[src/rtl/ama_riscv_fetch_buffer_pkg.sv]
// ama_riscv_fetch_buffer_pkg: shared types and constants for the fetch buffer
package ama_riscv_fetch_buffer_pkg;
   typedef logic [31:0] arch_width_t;
   localparam logic [31:0] INST_NOP = 32'h0000_0013;
   typedef struct packed {
      logic [31:0] inst;
      arch_width_t pc;
   } fb_entry_t;
endpackage

[src/rtl/ama_riscv_fetch_buffer.sv]
// ama_riscv_fetch_buffer: in-order instruction FIFO between IMEM response and decode
module ama_riscv_fetch_buffer
   import ama_riscv_fetch_buffer_pkg::*;
#(
   parameter int DEPTH = 4,
   localparam int PTR_W = $clog2(DEPTH)
) (
   input  logic             clk,
   input  logic             rst,
   input  logic             in_valid,
   output logic             in_ready,
   input  logic [31:0]      in_inst,
   input  arch_width_t      in_pc,
   input  logic             flush,
   output logic             out_valid,
   input  logic             out_ready,
   output logic [31:0]      out_inst,
   output arch_width_t      out_pc,
   output logic [PTR_W:0]   count
);
   fb_entry_t mem [DEPTH];
   logic [PTR_W-1:0] wr_ptr, rd_ptr;
   logic push, pop;
   assign in_ready = count != (PTR_W+1)'(DEPTH);
   assign out_valid = count != '0;
   assign push = in_valid & in_ready & ~flush;
   assign pop = out_valid & out_ready & ~flush;
   assign out_inst = out_valid ? mem[rd_ptr].inst : INST_NOP;
   assign out_pc = out_valid ? mem[rd_ptr].pc : '0;
   always_ff @(posedge clk) begin
      if (rst || flush) begin
         wr_ptr <= '0;
         rd_ptr <= '0;
         count <= '0;
      end else begin
         wr_ptr <= wr_ptr + PTR_W'(push);
         rd_ptr <= rd_ptr + PTR_W'(pop);
         count <= count + (PTR_W+1)'(push) - (PTR_W+1)'(pop);
      end
   end
   always_ff @(posedge clk)
      if (push) mem[wr_ptr] <= '{inst: in_inst, pc: in_pc};
   a_count_max: assert property (@(posedge clk) disable iff (rst) count <= (PTR_W+1)'(DEPTH));
   a_count_ptr: assert property (@(posedge clk) disable iff (rst) count[PTR_W-1:0] == PTR_W'(wr_ptr - rd_ptr));
   a_stable: assert property (@(posedge clk) disable iff (rst)
      out_valid && !out_ready && !flush |=> $stable(out_inst) && $stable(out_pc));
endmodule

[config.mk]
export PLATFORM = ihp-sg13g2
export DESIGN_NAME = ama_riscv_fetch_buffer
export DESIGN_NICKNAME = d
export VERILOG_FILES = /design/src/rtl/ama_riscv_fetch_buffer_pkg.sv /design/src/rtl/ama_riscv_fetch_buffer.sv
export SDC_FILE = /design/constraint.sdc
export NUM_CORES = 1
export LEC_CHECK = 0
export BUFFER_PORTS_ARGS = -buffer_cell sg13g2_buf_2
export CORE_AREA = 18 18 243 246
export DETAILED_ROUTE_END_ITERATION = 8
export DIE_AREA = 0 0 261 264
export PLACE_DENSITY = 0.69
export SLEW_MARGIN = 20
export SYNTH_ARGS = -nofsm -noshare
export SYNTH_HDL_FRONTEND = slang
export SYNTH_SLANG_ARGS = --single-unit
[constraint.sdc]
create_clock -name clk -period 0.99 [get_ports clk]
set_input_delay 0.198 -clock clk [delete_from_list [all_inputs] [get_ports clk]]
set_output_delay 0.198 -clock clk [all_outputs]
set_load 0.02 [all_outputs]
==> results.json, run 1 <==
{
  "tightest_slew_ns": 0.1494,
  "ant_nets": 0,
  "fp.dieW_um": 261,
  "finClkSkew_ns": 0.007799,
  "hold_buffers": 0,
  "netSwitchingFraction_pct": 15.57,
  "final.fill_count": 2348,
  "hold_viol_final": 0,
  "setup_viol": 328,
  "status": "finished with violations",
  "multi_input_area_mm2": 0.008261,
  "seqPwrFrac_pct": 57.8,
  "synth_area_mm2": 0.02251,
  "clock_tree.root_cell": "buf_8",
  "ir_worst_vdd_v": 0.01094,
  "synth.most_common_cell": "dfrbpq_1",
  "synth_top_cells_by_count": "263 x dfrbpq_1, 253 x mux2_1, 64 x mux4_1",
  "internal_power_mw": 24.17,
  "drt_first_pass_iters": 4,
  "timing.max_cap.violations": 0,
  "seqCellArea_mm2": 0.01289,
  "cts_buffers": 42,
  "ys_warn_count": 1,
  "cp_max_fo": 8,
  "p_switching_mw": 4.458,
  "clock_power_share_pct": 34.0,
  "synth_area_leader_cell": "dfrbpq_1",
  "place_congestion": 0.5114,
  "hp-class": "input port to flop",
  "syn2layout_area_growth_pct": 36.39,
  "synth.top_cells.by_area": "dfrbpq_1 57%, mux2_1 20%, mux4_1 11%, buf_16 4.0%, and2_1 2.5%",
  "power.leakage_nw": 1584,
  "fin_hold_ws_ns": 0.1129,
  "grt_max_degree": 9,
  "comb_power_share_pct": 8.2,
  "grt-ovfl-total": 0,
  "path_common_cell": "buf_8",
  "grt_pass1_vias": 8007,
  "seq_area_frac_synth_pct": 57.22,
  "io_buffers": 137,
  "finalCriticalPeriod_ns": 1.369,
  "synth_cell_types": 31,
  "cp-start-kind": "flop",
  "gr-usage-all-layers_pct": 7.259,
  "violations": "setup timing",
  "antenna_found_initial": 0,
  "grt_pass1_wl_um": 58180,
  "finalMaxSlewViolations": 0,
  "nWellTaps": 0,
  "clkTransAtPathRegs_ns": 0.03,
  "diodes": 0,
  "syn_inst": 754,
  "required_ns": 0.79,
  "slew_headroom_pct": 94.04,
  "endpoint_kind": "output pin",
  "period_share_pct": 138.2,
  "avgSynthCellArea_um2": 29.86,
  "nets": 1346,
  "wire_per_inst_um": 30.06,
  "clockBufferDepth": 3,
  "yosys.area.top_type_share_pct": 57.22,
  "drc": 0,
  "core_area_mm2": 0.05095,
  "die_y_um": 264,
  "crit_chain": "buf_8 -> buf_8 -> mux4_1 -> and2_1 -> buf_2",
  "setup_ws_ns": -0.3786,
  "utilization_pct": 60.27,
  "rows": 60,
  "ctsHtreeMaxLevel": 3,
  "rsz0062_at_grt": "true",
  "drv_fanout": 0,
  "critPathArrivalTime_ns": 1.17,
  "synth_seq_cells": 263,
  "worst-path-buf-inv": 3,
  "cpMaxStageDelayCell": "mux4_1",
  "max_freq_mhz": 730.7,
  "p_per_area_mw_per_mm2": 932.3,
  "cts_tree": "built",
  "initial_core_util_pct": 44.19,
  "crit_family": "buffers and inverters",
  "drive_gt1_share_pct": 27.75,
  "dp_hpwl_um": 28150,
  "fp.dieArea_mm2": 0.06890,
  "finalWirelength_um": 38560,
  "post_drt_via_cell_ratio": 5.476,
  "drtIter0Drc": 289,
  "via_count": 7026,
  "clk_latency_ns": 0.30,
  "ys.flop_type": "dfrbpq_1",
  "critical_path_class": "flop to output pin",
  "clkSinkCount": 263,
  "io_pins": 138,
  "cpPeakStageDelay_ns": 0.25
}
==> cell usage in the layout (no fill, tap or decap), types with 4 or more instances in the layout <==
master | synthesis | routed
buf_16 | 20 | 96
mux2_1 | 253 | 253
and2_1 | 62 | 22
o21ai_1 | 5 | 5
and2_2 | 0 | 40
nand3b_1 | 5 | 5
or2_1 | 4 | 4
nor2_1 | 7 | 6
mux4_1 | 64 | 64
tiehi | 1 | 263
dfrbpq_2 | 0 | 5
dfrbpq_1 | 263 | 258
buf_8 | 15 | 86
mux2_2 | 4 | 4
inv_1 | 3 | 4
buf_2 | 9 | 110
buf_1 | 9 | 26
==> cell families (layout without fill, tap and decap cells) <==
logic type                Yosys count  count (layout)  share of synthesized area, %
xor gates and xnor gates            4               4                        0.2579
AOI/OAI and AO/OA                  12              12                        0.5560
and+or+nand+nor                    94              94                         3.868
buffers and inverters              59             326                         6.487
DFF                               263             263                         57.22
other                               1             263                       0.03223
muxes                             321             321                         31.57
==> state kept, by name, indices dropped and copies added, names as in the netlist <==
register  cells
rd_ptr        2
count         3
mem         256
wr_ptr        2
==> power by group through the flow <==
stage                     clock network [mW]  logic, mW  registers, mW
final                                   9.74       2.34           16.6
after global routing                    10.2       2.53           16.7
after CTS                               9.84       2.19           16.6
after detailed placement                   0       2.01           16.7
after global placement                     0       1.98           16.6
after floorplan                            0       1.54           16.5
==> what timing repair did <==
action / in CTS / in global routing
pin swaps: 3 / 7
setup endpoints to repair: 307 / 329
setup buffers: 22 / 18
endpoints found under the hold margin: 0 / 0
gates resized for setup: 112 / 86
==> metrics by stage <==
step	power, mW	TNS [ns]	cells	setup WS, ns	instance area, µm²
floorplan	18.02	-7.843	1016	-0.06299	24560
global placement	18.62	-41.06	1199	-0.2257	26020
detailed placement	18.68	-42.50	1199	-0.2110	26020
CTS	28.59	-51.84	1271	-0.4232	29670
global route	29.42	-90.75	1283	-0.4674	30710
finish	28.63	-68.09	1283	-0.3786	30710
==> per-layer routing <==
layer,GRT usage (%),routed length [µm]
Metal2,17.66,21060
Metal3,12.00,17230
Metal4,0,265
Metal5,0,7
==> worst register-to-register path: stages, from the launching register on <==
cell and delay (ns):
dfrbpq_2 0.18, buf_2 0.08, buf_8 0.07, nor2_2 0.04
a21o_1 0.14, nor2_2 0.15, buf_2 0.13, buf_8 0.08
buf_16 0.08, mux2_1 0.16
==> area by class of cell <==
cell class	instances	share of cell area (%)
timing repair buffer	272	18.19
multi-input combinational	431	26.90
tie	263	6.216
clock inverter	1	0.01773
clock buffer	49	6.600
inverter	4	0.08863
sequential	263	41.99
==> worst paths after layout <==
| kind | start | endpoint | slack [ns] | cells past startpoint |
|---|---|---|---|---|
| worst max-delay path | rd_ptr[0] | out_inst[13] | -0.38 | 5 |
| worst min-delay path | in_pc[26] | mem[3][26] | 0.11 | 2 |
| worst max register to register | count[0] | mem[1][47] | -0.23 | 9 |
| worst min register to register | mem[2][58] | mem[2][58] | 0.31 | 1 |
Note: power is estimated with default switching activity, not from simulation.
==> run 2, diff against run 1 <==
--- a/config.mk
+++ b/config.mk
@@ -9,7 +9,7 @@
 export CORE_AREA = 18 18 243 246
 export DETAILED_ROUTE_END_ITERATION = 8
 export DIE_AREA = 0 0 261 264
-export PLACE_DENSITY = 0.69
+export PLACE_DENSITY = 0.66
 export SLEW_MARGIN = 20
 export SYNTH_ARGS = -nofsm -noshare
 export SYNTH_HDL_FRONTEND = slang
==> constraint.sdc (replaced) <==
create_clock -name clk -period 1.34 [get_ports clk]
set_input_delay 0.268 -clock clk [delete_from_list [all_inputs] [get_ports clk]]
set_output_delay 0.268 -clock clk [all_outputs]
set_load 0.02 [all_outputs]
==> run 2 against run 1 <==
The flow still finishes with violations (setup timing); die area is the same; global-route usage is essentially flat; core utilization shrank 4.0 points; clock power shrank 26%; largest cell class unchanged; flip-flop and latch count is the same; final cell count shrank 1.9%; sequential share of layout area grew 3.0 points; critical endpoint is now out_pc[30]; register-to-register slack gained 0.31 ns; routed wire length shrank 2.3%.
==> results.json, run 2 (synthesized netlist as in run 1, its figures left out) <==
{
  "die_y_um": 264,
  "layout_common_cells": "263 x tiehi, 258 x dfrbpq_1, 253 x mux2_1",
  "timing.max_cap.violations": 0,
  "rsz0062_at_grt": "true",
  "finalMaxSlewViolations": 0,
  "design_area_mm2": 0.02865,
  "grt_max_degree": 9,
  "status": "finished with violations",
  "fp.dieW_um": 261,
  "nets": 1321,
  "core_area_mm2": 0.05095,
  "grt_pass1_wl_um": 57910,
  "grt-ovfl-total": 0,
  "io_buffers": 137,
  "violations": "setup timing",
  "place_congestion": 0.5105,
  "crit_family": "buffers and inverters",
  "ctsHtreeMaxLevel": 3,
  "syn2layout_area_growth_pct": 27.25,
  "antenna_found_initial": 0,
  "io_pins": 138,
  "rows": 60,
  "hold_buffers": 0,
  "hp-class": "input port to flop",
  "gr-usage-all-layers_pct": 7.215,
  "dp_hpwl_um": 28170,
  "place_area_mm2": 0.02536,
  "worstSetupEndpoint": "out_pc[30]",
  "endpoint_kind": "output pin",
  "drc": 0,
  "drt_first_pass_iters": 4,
  "reg.largest.list": "mem: 256 flops, count: 3 flops",
  "cp.depth": 5,
  "cts_tree": "built",
  "tightest_slew_ns": 0.1784,
  "clkTransAtPathRegs_ns": 0.03,
  "largest_reg_flops": 256,
  "clock_tree.root_cell": "buf_8",
  "reg2reg_slack_ns": 0.08,
  "slew_headroom_pct": 92.88,
  "grtUsagemetal2_pct": 17.30,
  "cp_max_fo": 8,
  "post_drt_via_cell_ratio": 5.559,
  "grt_pass1_vias": 8001,
  "required_ns": 1.07,
  "clkSinkCount": 263,
  "r2r_start": "count[1]",
  "finalCriticalPeriod_ns": 1.440,
  "p_per_area_mw_per_mm2": 732.7,
  "nWellTaps": 0,
  "crit_chain": "buf_16 -> buf_2 -> mux4_1 -> and2_1 -> buf_8",
  "reg2reg_depth": 7,
  "initial_core_util_pct": 44.19,
  "setup_viol": 64,
  "worst-path-buf-inv": 3,
  "clk_latency_ns": 0.31,
  "grt.metal4_usage_pct": 0,
  "ir_worst_vdd_v": 0.01934,
  "wire_per_inst_um": 29.95,
  "cpPeakStageDelay_ns": 0.26,
  "period_share_pct": 107.4,
  "critPathArrivalTime_ns": 1.17,
  "setup_ws_ns": -0.09960,
  "cp-start-kind": "flop",
  "diodes": 0,
  "power.leakage_nw": 1644,
  "total_power_mw": 20.99,
  "hold_viol_final": 0,
  "cpMaxStageDelayCell": "mux4_1",
  "via_count": 6993,
  "finClkSkew_ns": 0.01055,
  "critical_path_class": "flop to output pin",
  "globalRoutemetal3Util_pct": 12.12,
  "final.fill_count": 2519,
  "fp.dieArea_mm2": 0.06890,
  "top_usage_layer": "Metal2",
  "finalWirelength_um": 37680,
  "cts_buffers": 42,
  "drive_gt1_share_pct": 23.45,
  "pre_cts_ws_ns": 0.01881,
  "drtIter0Drc": 246,
  "top_register": "mem",
  "worstSetupStartpoint": "rd_ptr[0]",
  "max_freq_mhz": 694.6,
  "drv_fanout": 0,
  "mostFrequentLayoutCell": "tiehi",
  "r2r_end": "mem[3][58]",
  "ant_nets": 0,
  "clockBufferDepth": 3,
  "whs_path_depth": 2
}
[run 2: cell count changes in the layout (fill, tap and decap cells not counted), moves of 2 or more]
cell,delta
buf_16,-48
and2_2,-26
buf_4,+20
nand2_1,+2
buf_1,+5
nand2_2,-2
and2_1,+26
buf_8,-8
buf_2,+6
[run 2: cell type report]
type	count	area [µm²]	area share (%)
repair buffers	247	3602	12.57
inverters	4	23.59	0.08233
clock inverters	1	5.443	0.01900
flip-flops and latches	263	12890	45.00
multi-input cells	431	8192	28.59
clock buffers	49	2027	7.074
tie cells	263	1909	6.662
[run 2: how the worst min path moves through the flow]
stage | start | end | slack (ns)
floorplan | mem[1][10] | mem[1][10] | 0.30
global placement | mem[1][46] | mem[1][46] | 0.31
detailed placement | mem[0][35] | mem[0][35] | 0.31
CTS | in_inst[24] | mem[1][56] | 0.14
global route | in_pc[24] | mem[2][24] | 0.14
finish | in_inst[24] | mem[0][56] | 0.18
[run 2: layer usage]
| layer | routed length, µm | part of all wire (%) |
|---|---|---|
| Metal3 | 17460 | 46 |
| Metal2 | 20120 | 53 |
| Metal4 | 99 | 0.26 |
| Metal5 | 0 | 0 |
[run 2: what timing repair did]
item | 4_1_cts | 5_1_grt
gates resized for setup | 45 | 75
pin swaps | 4 | 31
endpoints found under the setup margin | 65 | 122
setup buffers | 11 | 6
[run 2: worst reg2reg max path, stage by stage, from the launching register on]
cell,delay (ns)
dfrbpq_2,0.19
buf_2,0.10
nor2_2,0.11
a21oi_2,0.11
nand3_1,0.08
buf_4,0.15
buf_1,0.20
mux2_1,0.20
[run 2: through the flow]
stage                     util, %  hold WS, ns  TNS [ns]  instances
after floorplan                 -       0.2985         0       1016
after global placement      49.77       0.3075         0       1192
after detailed placement    49.77       0.3094         0       1192
after CTS                   54.70       0.1431    -6.751       1253
after global routing        56.24       0.1372    -10.02       1258
final                       56.24       0.1760    -3.985       1258
[run 2: power breakdown]
part	total [mW]	switching, mW	internal [mW]
Combinational	1.56	0.545	1.02
Sequential	12.2	0.334	11.9
Clock	7.20	2.39	4.81
Total	21.0	3.27	17.7
==> run 3, diff against run 2 <==
--- a/config.mk
+++ b/config.mk
@@ -9,7 +9,7 @@
 export CORE_AREA = 18 18 243 246
 export DETAILED_ROUTE_END_ITERATION = 8
 export DIE_AREA = 0 0 261 264
-export PLACE_DENSITY = 0.66
+export PLACE_DENSITY = 0.65
 export SLEW_MARGIN = 20
 export SYNTH_ARGS = -nofsm -noshare
 export SYNTH_HDL_FRONTEND = slang
==> run 3 against run 2 <==
The flow still finishes with violations (setup timing); critical endpoint is now out_pc[23]; core utilization rose by 0.49 points; largest power group unchanged; critical path depth did not move; flip-flop and latch count did not move; final cell count rose by 0.32%; first-iteration DRC count rose by 7.3%; sequential power barely moved; total power fell by 0.15%; via count fell by 2.0%; register-to-register slack got worse by 0.05 ns; cell area rose by 0.87%; maximum frequency fell by 1.6%; combinational power barely moved.
==> results.json, run 3 (synthesized netlist as in run 1, its figures left out) <==
{
  "status": "finished with violations",
  "violations": "setup timing",
  "seqPwrFrac_pct": 58.3,
  "p_per_area_mw_per_mm2": 725.3,
  "internal_power_mw": 17.74,
  "fp.dieW_um": 261,
  "fp.dieArea_mm2": 0.06890,
  "hold_viol_final": 0,
  "die_y_um": 264,
  "io_buffers": 137,
  "place_congestion": 0.5069,
  "layout_common_cells": "263 x tiehi, 258 x dfrbpq_1, 253 x mux2_1",
  "p_switching_mw": 3.222,
  "antenna_found_initial": 0,
  "via_count": 6854,
  "r2r_start": "count[1]",
  "slew_headroom_pct": 92.01,
  "diodes": 0,
  "drv_fanout": 0,
  "power.leakage_nw": 1640,
  "drc": 0,
  "highest_layer": "Metal4",
  "tightest_slew_ns": 0.2004,
  "drtIter0Drc": 264,
  "finalCriticalPeriod_ns": 1.463,
  "reg2reg_depth": 9,
  "post_drt_via_cell_ratio": 5.431,
  "dp_hpwl_um": 27960,
  "clock_tree.root_cell": "buf_8",
  "io_pins": 138,
  "finClkSkew_ns": 0.006884,
  "path_common_cell": "buf_16",
  "clk_latency_ns": 0.30,
  "hp-class": "input port to flop",
  "wire_per_inst_um": 29.61,
  "gr-usage-all-layers_pct": 7.127,
  "hold_buffers": 0,
  "dr_wl_metal4_um": 42,
  "hold-path-endpoint": "mem[2][18]",
  "whs_path_depth": 2,
  "r2r_end": "mem[2][26]",
  "reg.largest.list": "mem: 256 flops, count: 3 flops",
  "wl_metal2_um": 20200,
  "ant_nets": 0,
  "mostFrequentLayoutCell": "tiehi",
  "finalMaxSlewViolations": 0,
  "initial_core_util_pct": 44.19,
  "cts_tree": "built",
  "largest_reg_flops": 256,
  "worstHoldStart": "in_pc[18]",
  "required_ns": 1.07,
  "netSwitchingFraction_pct": 15.37,
  "clkSinkCount": 263,
  "drt_first_pass_iters": 4,
  "max_freq_mhz": 683.4,
  "cpPeakStageDelay_ns": 0.25,
  "setup_ws_ns": -0.1233,
  "syn2layout_area_growth_pct": 28.36,
  "critical_path_class": "flop to output pin",
  "clock_power_share_pct": 34.1,
  "cp-start-kind": "flop",
  "grt_max_degree": 9,
  "setup-tns-final_ns": -5.211,
  "design_area_mm2": 0.02890,
  "setup_viol": 64,
  "grt_pass1_wl_um": 56710,
  "grt-ovfl-total": 0,
  "timing.max_cap.violations": 0,
  "pre_cts_ws_ns": -0.09210,
  "endpoint_kind": "output pin",
  "cpMaxStageDelayCell": "dfrbpq_2",
  "total_power_mw": 20.96,
  "period_share_pct": 109.2,
  "core_area_mm2": 0.05095,
  "top_register": "mem",
  "grt_pass1_vias": 7767,
  "crit_chain": "buf_16 -> buf_16 -> mux4_1 -> and2_1 -> buf_8",
  "reg2reg_slack_ns": 0.03,
  "cp_max_fo": 8,
  "rows": 60,
  "clockBufferDepth": 3,
  "clkTransAtPathRegs_ns": 0.03,
  "place_area_mm2": 0.02547,
  "critPathArrivalTime_ns": 1.20,
  "ir_worst_vdd_v": 0.007625,
  "ctsHtreeMaxLevel": 3,
  "drive_gt1_share_pct": 22.42,
  "nets": 1325,
  "rsz0062_at_grt": "true",
  "cts_buffers": 42,
  "dr_wl_metal3_um": 17130,
  "nWellTaps": 0,
  "finalWirelength_um": 37370,
  "comb_power_share_pct": 7.6
}
run 3: critical path, delay by kind of cell, from the launching register on:
family	cells	cell delay (ns)
flip-flops	1	0.25
buffers and inverters	3	0.29
multiplexers	1	0.25
AND/OR/NAND/NOR	1	0.11
run 3: worst max-delay path by stage:
stage / startpoint / end / slack, ns / depth (start not counted)
after floorplan: rd_ptr[0] / out_pc[26] / 0.21 / 5
after global placement: flush / mem[2][26] / 0.07 / 7
after detailed placement: flush / mem[2][26] / -0.09 / 8
after CTS: rd_ptr[0] / out_inst[8] / -0.19 / 5
after global routing: rd_ptr[0] / out_pc[24] / -0.23 / 5
final: rd_ptr[0] / out_pc[23] / -0.12 / 5
run 3: routing by layer:
layer | track usage (%) | vias up
Metal5 | 0 | -
Metal4 | 0 | 0
Metal3 | 11.82 | 12
Metal2 | 17.29 | 3058
Metal1 | - | 3784
run 3: metrics by stage:
stage / std cells / util [%] / hold slack [ns]
after global routing: 1262 / 56.72 / 0.1465
after detailed placement: 1192 / 49.98 / 0.3092
after global placement: 1191 / 49.97 / 0.3080
final: 1262 / 56.72 / 0.1806
after floorplan: 1016 / - / 0.2985
after CTS: 1254 / 56.04 / 0.1502
run 3: layout make-up:
class,count,area [µm²]
multi-input cells,431,8174
tie cells,263,1909
clock buffers,49,2027
clock inverters,1,5.443
inverters,4,27.22
flip-flops and latches,263,12890
fillers,2492,22050
repair buffers,251,3865
run 3: what timing repair did:
action / 4_1_cts / 5_1_grt
gates resized for setup: 76 / 35
setup buffers: 12 / 9
endpoints found under the setup margin: 73 / 65
endpoints found under the hold margin: 0 / 0
pin swaps: 37 / 6
run 3: power by group through the flow:
stage	logic, mW	registers [mW]	clock network [mW]
6_report	1.59	12.2	7.15
3_5_place_dp	1.46	12.3	0
5_1_grt	1.74	12.3	7.53
2_1_floorplan	1.13	12.2	0
3_3_place_gp	1.45	12.3	0
4_1_cts	1.58	12.2	7.25
